[config.mk]
export PLATFORM = ihp-sg13g2
export DESIGN_NAME = l2_arbiter_flat
export DESIGN_NICKNAME = d
export VERILOG_FILES = /design/src/rtl/lc3b_types.sv /design/src/rtl/l2_arbiter_if.sv /design/src/rtl/l2_arb_mux.sv /design/src/rtl/l2_arbiter.sv /design/src/flat_wrapper.sv
export SDC_FILE = /design/constraint.sdc
export NUM_CORES = 1
export LEC_CHECK = 0
export ABC_AREA = 1
export BUFFER_PORTS_ARGS = -buffer_cell sg13g2_buf_1
export CORE_AREA = 35 35 247 250
export DETAILED_ROUTE_END_ITERATION = 16
export DIE_AREA = 0 0 282 285
export HOLD_SLACK_MARGIN = 0.1
export PLACE_DENSITY = 0.53
export SLEW_MARGIN = 20
export SYNTH_ARGS = -nofsm -noshare
export SYNTH_HDL_FRONTEND = slang
export SYNTH_SLANG_ARGS = --single-unit
[constraint.sdc]
create_clock -name clk -period 1 [get_ports clk]
set_clock_uncertainty 0.2 [all_clocks]
set_input_delay 0.1 -clock clk [delete_from_list [all_inputs] [get_ports clk]]
set_output_delay 0.1 -clock clk [all_outputs]
set_load 0.01 [all_outputs]
[src/rtl/lc3b_types.sv]
// Shared LC-3b cache types plus the L1->L2 arbiter state encoding.
package lc3b_types;

  typedef logic [15:0]  lc3b_word;
  typedef logic [127:0] lc3b_cache_line;

  typedef enum logic [1:0] {ARB_IDLE, ARB_OWN_I, ARB_OWN_D} l2_arb_state_t;

  localparam int L2_OFFSET_BITS = 4;

endpackage

[src/rtl/l2_arbiter_if.sv]
// L1 I/D request ports and the shared L2 line port seen by l2_arbiter.
interface l2_arbiter_if;
  import lc3b_types::*;

  lc3b_word       i_address, d_address, l2_address;
  logic           i_read, i_write, i_resp;
  logic           d_read, d_write, d_resp;
  lc3b_cache_line i_wdata, i_rdata, d_wdata, d_rdata, l2_wdata, l2_rdata;
  logic           l2_read, l2_write, l2_mem_resp;
  logic           grant_i, grant_d;

  modport slave (
    input  i_address, i_read, i_write, i_wdata,
    input  d_address, d_read, d_write, d_wdata,
    output i_resp, i_rdata, d_resp, d_rdata,
    output l2_address, l2_read, l2_write, l2_wdata,
    input  l2_mem_resp, l2_rdata,
    output grant_i, grant_d
  );

  modport master (
    output i_address, i_read, i_write, i_wdata,
    output d_address, d_read, d_write, d_wdata,
    input  i_resp, i_rdata, d_resp, d_rdata,
    input  l2_address, l2_read, l2_write, l2_wdata,
    output l2_mem_resp, l2_rdata,
    input  grant_i, grant_d
  );
endinterface

[src/rtl/l2_arb_mux.sv]
// Combinational steering of the owning L1 side onto the L2 line port.
module l2_arb_mux
  import lc3b_types::*;
#(
  parameter int OFFSET_BITS = L2_OFFSET_BITS
) (
  input  logic           i_sel_i,
  input  logic           i_sel_d,
  input  lc3b_word       i_addr_i,
  input  lc3b_word       i_addr_d,
  input  lc3b_cache_line i_wdata_i,
  input  lc3b_cache_line i_wdata_d,
  input  logic           i_rd_i,
  input  logic           i_wr_i,
  input  logic           i_rd_d,
  input  logic           i_wr_d,
  output lc3b_word       o_address,
  output lc3b_cache_line o_wdata,
  output logic           o_read,
  output logic           o_write
);

  localparam lc3b_word LINE_MASK = ~lc3b_word'((16'd1 << OFFSET_BITS) - 16'd1);

  always_comb begin
    o_address = '0;
    o_wdata   = '0;
    o_read    = 1'b0;
    o_write   = 1'b0;
    // Write takes precedence when a requester raises both strobes.
    if (i_sel_i) begin
      o_address = i_addr_i & LINE_MASK;
      o_wdata   = i_wdata_i;
      o_write   = i_wr_i;
      o_read    = i_rd_i & ~i_wr_i;
    end else if (i_sel_d) begin
      o_address = i_addr_d & LINE_MASK;
      o_wdata   = i_wdata_d;
      o_write   = i_wr_d;
      o_read    = i_rd_d & ~i_wr_d;
    end
  end

endmodule

[src/rtl/l2_arbiter.sv]
// Two-way L1 I/D arbiter for the single L2 line port; grant held until l2_mem_resp.
// Tie policy: fixed D-priority, or round-robin when L2_ARB_RR_EN is defined.
module l2_arbiter
  import lc3b_types::*;
#(
  parameter int OFFSET_BITS = L2_OFFSET_BITS
) (
  input  logic         clk,
  input  logic         reset,
  l2_arbiter_if.slave  bus
);

  l2_arb_state_t r_state, w_next;
  logic          w_i_req, w_d_req, w_own_i, w_own_d;

  assign w_i_req = bus.i_read | bus.i_write;
  assign w_d_req = bus.d_read | bus.d_write;
  assign w_own_i = (r_state == ARB_OWN_I);
  assign w_own_d = (r_state == ARB_OWN_D);

`ifdef L2_ARB_RR_EN
  logic r_last_d;  // 1: D held the most recent grant

  always_ff @(posedge clk) begin
    if (reset)
      r_last_d <= 1'b1;
    else if (r_state == ARB_IDLE && w_next != ARB_IDLE)
      r_last_d <= (w_next == ARB_OWN_D);
  end
`endif

  always_ff @(posedge clk) begin
    if (reset) r_state <= ARB_IDLE;
    else       r_state <= w_next;
  end

  always_comb begin
    w_next = r_state;
    unique case (r_state)
      ARB_IDLE: begin
`ifdef L2_ARB_RR_EN
        if (w_i_req && w_d_req) w_next = r_last_d ? ARB_OWN_I : ARB_OWN_D;
        else if (w_d_req)       w_next = ARB_OWN_D;
        else if (w_i_req)       w_next = ARB_OWN_I;
`else
        if (w_d_req)      w_next = ARB_OWN_D;
        else if (w_i_req) w_next = ARB_OWN_I;
`endif
      end
      ARB_OWN_I: if (bus.l2_mem_resp) w_next = ARB_IDLE;
      ARB_OWN_D: if (bus.l2_mem_resp) w_next = ARB_IDLE;
      default:   w_next = ARB_IDLE;
    endcase
  end

  // L2 strobes depend only on state and requester inputs, never on l2_mem_resp.
  l2_arb_mux #(.OFFSET_BITS(OFFSET_BITS)) u_mux (
    .i_sel_i   (w_own_i),
    .i_sel_d   (w_own_d),
    .i_addr_i  (bus.i_address),
    .i_addr_d  (bus.d_address),
    .i_wdata_i (bus.i_wdata),
    .i_wdata_d (bus.d_wdata),
    .i_rd_i    (bus.i_read),
    .i_wr_i    (bus.i_write),
    .i_rd_d    (bus.d_read),
    .i_wr_d    (bus.d_write),
    .o_address (bus.l2_address),
    .o_wdata   (bus.l2_wdata),
    .o_read    (bus.l2_read),
    .o_write   (bus.l2_write)
  );

  assign bus.grant_i = w_own_i;
  assign bus.grant_d = w_own_d;
  assign bus.i_resp  = w_own_i & bus.l2_mem_resp;
  assign bus.d_resp  = w_own_d & bus.l2_mem_resp;
  assign bus.i_rdata = bus.l2_rdata;
  assign bus.d_rdata = bus.l2_rdata;

endmodule

[src/flat_wrapper.sv]
// flat-port wrapper written by rule: the top's interface ports become plain ports
module l2_arbiter_flat import lc3b_types::*;
#(
  parameter int OFFSET_BITS = L2_OFFSET_BITS
)
  (clk, reset, bus_i_address, bus_i_read, bus_i_write, bus_i_wdata, bus_d_address, bus_d_read, bus_d_write, bus_d_wdata, bus_i_resp, bus_i_rdata, bus_d_resp, bus_d_rdata, bus_l2_address, bus_l2_read, bus_l2_write, bus_l2_wdata, bus_l2_mem_resp, bus_l2_rdata, bus_grant_i, bus_grant_d);
  l2_arbiter_if bus_i ();
  input  logic clk;
  input  logic reset;
  input wire logic [$bits(bus_i.i_address)-1:0] bus_i_address;
  input wire logic [$bits(bus_i.i_read)-1:0] bus_i_read;
  input wire logic [$bits(bus_i.i_write)-1:0] bus_i_write;
  input wire logic [$bits(bus_i.i_wdata)-1:0] bus_i_wdata;
  input wire logic [$bits(bus_i.d_address)-1:0] bus_d_address;
  input wire logic [$bits(bus_i.d_read)-1:0] bus_d_read;
  input wire logic [$bits(bus_i.d_write)-1:0] bus_d_write;
  input wire logic [$bits(bus_i.d_wdata)-1:0] bus_d_wdata;
  output wire logic [$bits(bus_i.i_resp)-1:0] bus_i_resp;
  output wire logic [$bits(bus_i.i_rdata)-1:0] bus_i_rdata;
  output wire logic [$bits(bus_i.d_resp)-1:0] bus_d_resp;
  output wire logic [$bits(bus_i.d_rdata)-1:0] bus_d_rdata;
  output wire logic [$bits(bus_i.l2_address)-1:0] bus_l2_address;
  output wire logic [$bits(bus_i.l2_read)-1:0] bus_l2_read;
  output wire logic [$bits(bus_i.l2_write)-1:0] bus_l2_write;
  output wire logic [$bits(bus_i.l2_wdata)-1:0] bus_l2_wdata;
  input wire logic [$bits(bus_i.l2_mem_resp)-1:0] bus_l2_mem_resp;
  input wire logic [$bits(bus_i.l2_rdata)-1:0] bus_l2_rdata;
  output wire logic [$bits(bus_i.grant_i)-1:0] bus_grant_i;
  output wire logic [$bits(bus_i.grant_d)-1:0] bus_grant_d;
  assign bus_i.i_address = bus_i_address;
  assign bus_i.i_read = bus_i_read;
  assign bus_i.i_write = bus_i_write;
  assign bus_i.i_wdata = bus_i_wdata;
  assign bus_i.d_address = bus_d_address;
  assign bus_i.d_read = bus_d_read;
  assign bus_i.d_write = bus_d_write;
  assign bus_i.d_wdata = bus_d_wdata;
  assign bus_i_resp = bus_i.i_resp;
  assign bus_i_rdata = bus_i.i_rdata;
  assign bus_d_resp = bus_i.d_resp;
  assign bus_d_rdata = bus_i.d_rdata;
  assign bus_l2_address = bus_i.l2_address;
  assign bus_l2_read = bus_i.l2_read;
  assign bus_l2_write = bus_i.l2_write;
  assign bus_l2_wdata = bus_i.l2_wdata;
  assign bus_i.l2_mem_resp = bus_l2_mem_resp;
  assign bus_i.l2_rdata = bus_l2_rdata;
  assign bus_grant_i = bus_i.grant_i;
  assign bus_grant_d = bus_i.grant_d;
  l2_arbiter #(.OFFSET_BITS(OFFSET_BITS)) u_core (.clk(clk), .reset(reset), .bus(bus_i));
endmodule
==> impl_metrics.json, run 1 <==
{
  "status": "complete, but fails checks",
  "failed_checks": "negative setup slack",
  "viasPerCell": 5.41,
  "start_kind": "register",
  "hold_viol_final": 0,
  "antenna_found_initial": 0,
  "clk_pin_slew_worst_paths_ps": 20,
  "slew_headroom": 0.902,
  "power_leakage_nw": 2200,
  "yosys-top-cells-area": "buf_1, o21ai_1, nand2_1, inv_1, buf_8",
  "avgSynthCellArea_um2": 7.89,
  "drt_iter0_markers": 519,
  "dieArea_mm2": 0.0804,
  "die_x_um": 282,
  "ys_ff_latch": 2,
  "clock_latency_ps": 120,
  "slowest_stage": "dfrbpq_2",
  "mostFrequentLayoutCell": "buf_1",
  "grt_pass1_wl_um": 72000,
  "ff2ff_setup_slack_ps": 20,
  "path_cells": "buf_8 > nor2_2 > inv_4 > buf_16 > buf_1 > buf_8 > buf_2 > o21ai_1 > buf_2",
  "largest_reg_flops": 2,
  "fanout_violations": 0,
  "maxCapViolCount": 0,
  "regToRegStartpoint": "u_core.r_state[1]",
  "grt_overflow": 0,
  "hpwl_um": 47900,
  "well_tap_count": 0,
  "post_drt_wl_per_cell_um": 53.1,
  "holdWs_ps": 103,
  "hp-start": "bus_l2_mem_resp",
  "synth_cells": 745,
  "endpoint_kind": "primary output",
  "syn_to_final_growth_pct": 89.3,
  "crit_fanout": 7,
  "clockRootBuffer": "buf_8",
  "syn-cell-area_mm2": 0.00588,
  "final_cell_area_mm2": 0.0111,
  "cts.sink_count": 2,
  "clockBufferDepth": 2,
  "yosys.area.top_type": "buf_1",
  "placementRows": 56,
  "top_register": "u_core.r_state",
  "arrival_ps": 1120,
  "num_antenna_cells": 0,
  "numCtsBuffers": 3,
  "total_power_mw": 3.73,
  "reg_top3": "u_core.r_state: 2 flops",
  "final_cell_mix": "buf_1, buf_2, inv_1",
  "required_ps": 700,
  "pre_cts_ws_ps": -334,
  "fin_crit_sh": 1.42,
  "cp_top_family": "buffers and inverters",
  "reg2reg_depth": 6,
  "ir_drop_mv": 2.94,
  "setup_violations": 144,
  "core_area_mm2": 0.0448,
  "layout-drive-gt1-share": 0.208,
  "totalWireLength_um": 59400,
  "htree_levels": 1,
  "nets": 1542,
  "io_pins": 829,
  "grt_max_degree": 9,
  "grt_pass1_vias": 6017,
  "slowest_delay_ps": 190,
  "crit_type": "register to primary output",
  "cts_tree": "done",
  "grt_usage": 0.0896,
  "synth-warning-count": 1,
  "antenna_left": 0,
  "slew_viol_final": 0,
  "num-fill-cells": 3199,
  "yosysSeqAreaShare": 0.0167,
  "r2r_end": "u_core.r_state[0]",
  "fin_crit_ps": 1420,
  "ys_types": 18,
  "worst_pin_slew_ps": 246,
  "synth_top_area_frac": 0.321,
  "rsz0062_at_grt": "yes",
  "power_density_mw_per_mm2": 335,
  "hp-class": "primary input to register",
  "first_pass_iters": 5,
  "die_h_um": 285,
  "placed_area_mm2": 0.00765,
  "portBuffers": 432,
  "min_path_cells": 4,
  "worst_slack_ps": -418,
  "drc": 0,
  "hold_end": "u_core.r_state[1]",
  "place_congestion": 0.655,
  "max_freq_mhz": 705,
  "start_util": 0.131,
  "via_count": 6050,
  "path_buf_inv": 7
}
## worst max path at each step
| stage | startpoint | endpoint | cells after the start |
|---|---|---|---|
| floorplan | u_core.r_state[1] | bus_l2_address[4] | 7 |
| global placement | u_core.r_state[0] | bus_l2_wdata[7] | 7 |
| detailed placement | u_core.r_state[0] | bus_l2_wdata[7] | 7 |
| CTS | u_core.r_state[0] | bus_l2_wdata[7] | 7 |
| global route | u_core.r_state[0] | bus_l2_wdata[33] | 9 |
| finish | u_core.r_state[0] | bus_l2_wdata[99] | 9 |
## cell usage after synthesis (all sizes together)
cell	number
dfrbpq	2
buf	292
nor3	1
nand2	146
nand3	3
tiehi	1
a21oi	2
xor2	1
inv	146
nor2	7
tielo	1
o21ai	143
## layer usage
| metal | track usage | wire length, um | up-vias |
|---|---|---|---|
| Metal2 | 0.183 | 25800 | 2988 |
| Metal3 | 0.163 | 29700 | 338 |
| Metal5 | 0.00338 | 629 | - |
| Metal1 | - | - | 2695 |
| Metal4 | 0.0117 | 3330 | 29 |
## timing repair
| action | CTS | global route |
|---|---|---|
| pin swaps | 12 | 26 |
| gates resized for setup | 164 | 67 |
| hold endpoints to repair | 258 | 0 |
| setup buffers | 11 | 15 |
| endpoints found under the setup margin | 146 | 148 |
| hold buffers | 131 | 0 |
## per-stage QoR
stage | instances | TNS, ps | util
finish | 1118 | -49040 | 0.248
global route | 1118 | -59840 | 0.248
CTS | 1110 | -48100 | 0.233
detailed placement | 965 | -32720 | 0.171
global placement | 965 | -34590 | 0.171
floorplan | 749 | -3180 | -
## cell families after synthesis
kind of cell	share of synthesized area
flops	0.0167
compound gates	0.224
simple gates	0.196
other cells	0.00247
xor+xnor	0.00247
buf+inv	0.559
## power breakdown
part / internal, mW / switching (mW) / total, mW
sequential: 0.123 / 0.00805 / 0.131
clock: 0.230 / 0.0497 / 0.282
combinational: 1.69 / 1.62 / 3.31
## area by class of cell
type                    count  area (um2)  area share
tie cells                   6        43.5     0.00391
flip-flops and latches      2         102     0.00913
clock buffers               4        78.0     0.00701
repair buffers            657        7590       0.681
inverters                 146         806      0.0724
multi-input cells         303        2520       0.226
## worst register-to-register path, stage delays in order (launching register included)
cell and delay (ps):
dfrbpq_2 210, buf_8 90, xor2_1 100, nand2_1 70
nand2_1 40, nand2_1 70, nor2_2 70
No activity file was read; power rests on OpenSTA's default activity.
==> run 2: changes to the inputs <==
--- a/config.mk
+++ b/config.mk
@@ -12,6 +12,7 @@
 export DIE_AREA = 0 0 282 285
 export HOLD_SLACK_MARGIN = 0.1
 export PLACE_DENSITY = 0.53
+export SKIP_CTS_REPAIR_TIMING = 1
 export SLEW_MARGIN = 20
 export SYNTH_ARGS = -nofsm -noshare
 export SYNTH_HDL_FRONTEND = slang
==> constraint.sdc (replaced) <==
create_clock -name clk -period 1 [get_ports clk]
set_clock_uncertainty 0.2 [all_clocks]
set_input_delay 0.1 -clock clk [delete_from_list [all_inputs] [get_ports clk]]
set_output_delay 0.1 -clock clk [all_outputs]
set_load 0.1 [all_outputs]
==> impl_metrics.json, run 2 (synthesis results as in run 1) <==
{
  "status": "complete, but fails checks",
  "failed_checks": "negative setup slack",
  "regToRegStartpoint": "u_core.r_state[1]",
  "antenna_left": 0,
  "cts_tree": "done",
  "clockRootBuffer": "buf_8",
  "crit_fanout": 6,
  "top_register": "u_core.r_state",
  "slew_viol_final": 0,
  "post_drt_wl_per_cell_um": 55.2,
  "io_pins": 829,
  "grt_overflow": 0,
  "cts.sink_count": 2,
  "maxCapViolCount": 0,
  "p_int_mw": 3.20,
  "endpoint_kind": "primary output",
  "drc": 0,
  "final_cell_mix": "buf_1, buf_8, inv_1, o21ai_1, dlygate4sd3_1",
  "clk_pin_slew_worst_paths_ps": 20,
  "core_area_mm2": 0.0448,
  "clock_latency_ps": 120,
  "placementRows": 56,
  "grt_pass1_wl_um": 64100,
  "max_freq_mhz": 663,
  "setup_violations": 402,
  "grt_max_degree": 9,
  "fin_crit_sh": 1.51,
  "fin_crit_ps": 1510,
  "first_pass_iters": 4,
  "syn_to_final_growth_pct": 141,
  "power_leakage_nw": 2130,
  "numCtsBuffers": 3,
  "arrival_ps": 1210,
  "hp-class": "primary input to register",
  "crit_type": "register to primary output",
  "place_inst": 982,
  "power_frac_comb": 0.955,
  "viasPerCell": 5.26,
  "placed_area_mm2": 0.0101,
  "p_seq_frac": 0.014,
  "largest_reg_flops": 2,
  "die_x_um": 282,
  "antenna_found_initial": 1,
  "reg2reg_depth": 6,
  "drt_iter0_markers": 510,
  "r2r_end": "u_core.r_state[0]",
  "htree_levels": 1,
  "layout.cells.non_filler": 1138,
  "start_kind": "register",
  "num_antenna_cells": 0,
  "reg_top3": "u_core.r_state: 2 flops",
  "power_density_mw_per_mm2": 642,
  "hpwl_um": 50500,
  "p_clk_frac": 0.031,
  "hold_viol_final": 0,
  "switchingPower_mw": 5.91,
  "hold_end": "u_core.r_state[1]",
  "hp-start": "bus_d_read",
  "die_h_um": 285,
  "clockBufferDepth": 2,
  "required_ps": 700,
  "start_util": 0.131,
  "grt_pass1_vias": 5159,
  "layout-drive-gt1-share": 0.286,
  "nets": 1562,
  "worst_slack_ps": -509,
  "pre_cts_ws_ps": -878,
  "totalWireLength_um": 62900,
  "grt_usage": 0.0814,
  "via_count": 5986,
  "ff2ff_setup_slack_ps": -20,
  "slew_headroom": 0.622,
  "min_path_cells": 3,
  "fanout_violations": 0,
  "portBuffers": 432,
  "dieArea_mm2": 0.0804,
  "swShare": 0.649,
  "worst_pin_slew_ps": 949,
  "mostFrequentLayoutCell": "buf_1",
  "well_tap_count": 0,
  "final_cell_area_mm2": 0.0142,
  "ir_drop_mv": 11.1,
  "place_congestion": 0.644,
  "rsz0062_at_grt": "yes"
}
==> run 2: cell types whose count changed in the layout (fill, tap and decap cells not counted), moves of 2 or more <==
cell     before  now
buf_16       17   41
buf_2       150   26
buf_4         8   10
buf_8        43  163
nand2_1     143   70
nand2_2       3   76
nor2_1        2    4
nor2_2        5    3
==> run 2: worst max-delay path by stage <==
| stage | start | endpoint | slack [ps] | cells after the start |
|---|---|---|---|---|
| after detailed placement | u_core.r_state[0] | bus_l2_wdata[67] | -880 | 10 |
| after floorplan | u_core.r_state[1] | bus_l2_wdata[100] | -990 | 7 |
| final | u_core.r_state[1] | bus_l2_address[13] | -510 | 8 |
| after global routing | u_core.r_state[1] | bus_l2_wdata[12] | -570 | 7 |
| after CTS | u_core.r_state[0] | bus_l2_wdata[67] | -1010 | 10 |
| after global placement | u_core.r_state[0] | bus_l2_wdata[114] | -520 | 8 |
==> run 2: power groups by stage <==
stage	logic (mW)	clock network, mW	registers (mW)
3_5_place_dp	5.69	0	0.127
5_1_grt	8.96	0.295	0.130
6_report	8.70	0.283	0.129
2_1_floorplan	5.21	0	0.127
3_3_place_gp	5.68	0	0.127
4_1_cts	5.70	0.286	0.127
==> run 2: worst max-delay path, stage by stage, from the launching register on <==
cell	delay, ps
dfrbpq_2	200
inv_4	30
nor2_2	90
inv_4	110
buf_16	110
buf_16	70
buf_8	70
o21ai_1	220
buf_8	180
==> run 2: metal layers <==
| layer | vias to the layer above | wire, um | global-route usage | share of wire |
|---|---|---|---|---|
| Metal1 | 2742 | - | - | - |
| Metal2 | 2917 | 28400 | 0.155 | 0.45 |
| Metal3 | 314 | 31200 | 0.155 | 0.50 |
| Metal4 | 13 | 3030 | 0.0103 | 0.048 |
| Metal5 | - | 218 | 0.00469 | 0.0035 |
==> run 2: layout make-up <==
class	instances	area, um2
fillers	2941	30600
repair buffers	677	10400
multi-input cells	303	2770
inverters	146	807
flip-flops and latches	2	102
clock buffers	4	78.0
tie cells	6	43.5
==> run 2: through the flow <==
step           power [mW]  hold slack (ps)  TNS [ps]  utilization
3_3_place_gp         5.80            0.537    -59170        0.224
2_1_floorplan        5.34            -47.3   -139040            -
4_1_cts              6.12            -78.8    -89150        0.227
3_5_place_dp         5.82            0.537    -69390        0.225
6_report             9.11             67.5   -145090        0.317
5_1_grt              9.39              107   -159530        0.317
==> run 3: changes to the inputs <==
--- a/config.mk
+++ b/config.mk
@@ -5,13 +5,12 @@
 export SDC_FILE = /design/constraint.sdc
 export NUM_CORES = 1
 export LEC_CHECK = 0
-export ABC_AREA = 1
 export BUFFER_PORTS_ARGS = -buffer_cell sg13g2_buf_1
-export CORE_AREA = 35 35 247 250
+export CORE_AREA = 35 35 248 251
 export DETAILED_ROUTE_END_ITERATION = 16
-export DIE_AREA = 0 0 282 285
+export DIE_AREA = 0 0 283 286
 export HOLD_SLACK_MARGIN = 0.1
-export PLACE_DENSITY = 0.53
+export PLACE_DENSITY = 0.42
 export SKIP_CTS_REPAIR_TIMING = 1
 export SLEW_MARGIN = 20
 export SYNTH_ARGS = -nofsm -noshare
==> impl_metrics.json, run 3 <==
{
  "io_pins": 829,
  "placed_area_mm2": 0.00989,
  "num-fill-cells": 2820,
  "start_kind": "primary input",
  "layout.cells.non_filler": 958,
  "start_util": 0.111,
  "clockRootBuffer": "buf_8",
  "crit_type": "primary input to primary output",
  "viasPerCell": 5.37,
  "p_clk_frac": 0.034,
  "cp_top_family": "buffers and inverters",
  "switchingPower_mw": 4.77,
  "yosysSeqAreaShare": 0.0196,
  "swShare": 0.616,
  "path_cells": "dlygate4sd3_1",
  "worst_slack_ps": -393,
  "avgSynthCellArea_um2": 8.41,
  "core_area_mm2": 0.0450,
  "synth.most_common_cell": "buf_1",
  "nets": 1383,
  "ir_drop_mv": 9.13,
  "hp-class": "primary input to register",
  "yosys-top-cells-area": "buf_1, a22oi_1, inv_1, buf_8, buf_2",
  "fin_crit_sh": 1.39,
  "post_drt_wl_per_cell_um": 57.0,
  "p_int_mw": 2.97,
  "via_count": 5142,
  "largest_reg_flops": 2,
  "synth_top_area_frac": 0.378,
  "ys_types": 17,
  "final_cell_mix": "buf_1, a22oi_1, inv_4",
  "synth_common_cells": "buf_1, a22oi_1, inv_1",
  "grt_pass1_wl_um": 50300,
  "yosys.area.top_type": "buf_1",
  "wl_metal4_um": 1370,
  "power_frac_comb": 0.950,
  "slowest_delay_ps": 980,
  "power_density_mw_per_mm2": 505,
  "drt-metal2-wl_um": 25900,
  "final_cell_area_mm2": 0.0153,
  "ys_ff_latch": 2,
  "status": "complete, but fails checks",
  "power_leakage_nw": 2150,
  "antenna_found_initial": 0,
  "slowest_stage": "dlygate4sd3_1",
  "drc": 0,
  "max_freq_mhz": 718,
  "htree_levels": 1,
  "total_power_mw": 7.74,
  "grt_pass1_vias": 4627,
  "layout-drive-gt1-share": 0.378,
  "clock_latency_ps": 120,
  "syn_to_final_growth_pct": 207,
  "maxCapViolCount": 0,
  "clockBufferDepth": 2,
  "die_h_um": 286,
  "synth-warning-count": 1,
  "failed_checks": "negative setup slack",
  "placementRows": 56,
  "slew_viol_final": 0,
  "hpwl_um": 38400,
  "ys.flop_type": "dfrbpq_1",
  "endpoint_kind": "primary output",
  "setup_violations": 403,
  "fanout_violations": 0,
  "first_pass_iters": 4,
  "crit_fanout": 2,
  "cts_tree": "done",
  "final_util": 0.340,
  "arrival_ps": 1090,
  "rsz0062_at_grt": "yes",
  "path_buf_inv": 1,
  "cts.sink_count": 2,
  "top_register": "u_core.r_state",
  "finalSetupTns_ps": -128660,
  "reg_top3": "u_core.r_state: 2 flops",
  "place_congestion": 0.641,
  "place_inst": 804,
  "grt_max_degree": 9,
  "numCtsBuffers": 3,
  "fin_crit_ps": 1390,
  "dr_wl_metal3_um": 26900,
  "num_antenna_cells": 0,
  "grt_overflow": 0,
  "hold_viol_final": 0,
  "portBuffers": 432,
  "well_tap_count": 0,
  "antenna_left": 0,
  "dieArea_mm2": 0.0809,
  "required_ps": 700,
  "synth_cells": 594,
  "worst_pin_slew_ps": 929,
  "slew_headroom": 0.629,
  "die_x_um": 283,
  "totalWireLength_um": 54600,
  "yosys_area_mm2": 0.00499,
  "drt_iter0_markers": 360,
  "mostFrequentLayoutCell": "buf_1",
  "syn-cell-area_mm2": 0.00500,
  "p_seq_frac": 0.015,
  "grt_usage": 0.0617,
  "clk_pin_slew_worst_paths_ps": 20
}
-- run 3: changes by cell type after synthesis, sizes merged, moves of 2 or more --
cell and change:
nor2 -6, nor2b +2, nand3 -2, nor3 +2
a22oi +142, o21ai -143, inv -4, and2 +3
a21oi -2, nand2 -145
-- run 3: area by class of cell --
class	count	area, um2	area share
inverters	142	1540	0.100
flip-flops and latches	2	102	0.00663
repair buffers	649	11900	0.775
tie cells	6	43.5	0.00284
clock buffers	3	70.8	0.00462
multi-input cells	156	1690	0.110
-- run 3: stage by stage --
stage	setup WS, ps	hold slack, ps
finish	-393	81.6
global route	-432	112
CTS	-454	-73.3
detailed placement	-320	0.537
global placement	-304	0.537
floorplan	-88.4	-41.9
-- run 3: power by group through the flow --
| stage | Clock [mW] | Sequential (mW) | Combinational (mW) |
|---|---|---|---|
| 3_5_place_dp | 0 | 0.120 | 4.11 |
| 3_3_place_gp | 0 | 0.120 | 4.11 |
| 6_report | 0.266 | 0.119 | 7.36 |
| 5_1_grt | 0.282 | 0.120 | 7.54 |
| 4_1_cts | 0.269 | 0.119 | 4.11 |
| 2_1_floorplan | 0 | 0.122 | 4.43 |
-- run 3: cells by family (layout without fill, tap and decap cells) --
family	Yosys count	count (layout)	share of synthesized area
flops	2	2	0.0196
buf+inv	434	794	0.641
compound gates	142	142	0.309
other cells	2	6	0.00291
simple gates	14	14	0.0280
-- run 3: path summary, 6_finish.rpt --
check / slack [ps] / end / from / cells past startpoint
max: -390 / bus_d_rdata[47] / bus_l2_rdata[47] / 1
min: 80 / u_core.r_state[1] / bus_l2_mem_resp / 3
max reg2reg: 90 / u_core.r_state[0] / u_core.r_state[1] / 4
min reg2reg: 180 / u_core.r_state[1] / u_core.r_state[0] / 2
-- run 3: per-layer routing --
metal	share of wire	vias to the layer above	GRT usage
Metal5	0.0067	-	0.00139
Metal3	0.49	166	0.125
Metal1	-	2371	-
Metal4	0.025	13	0.00226
Metal2	0.47	2592	0.116
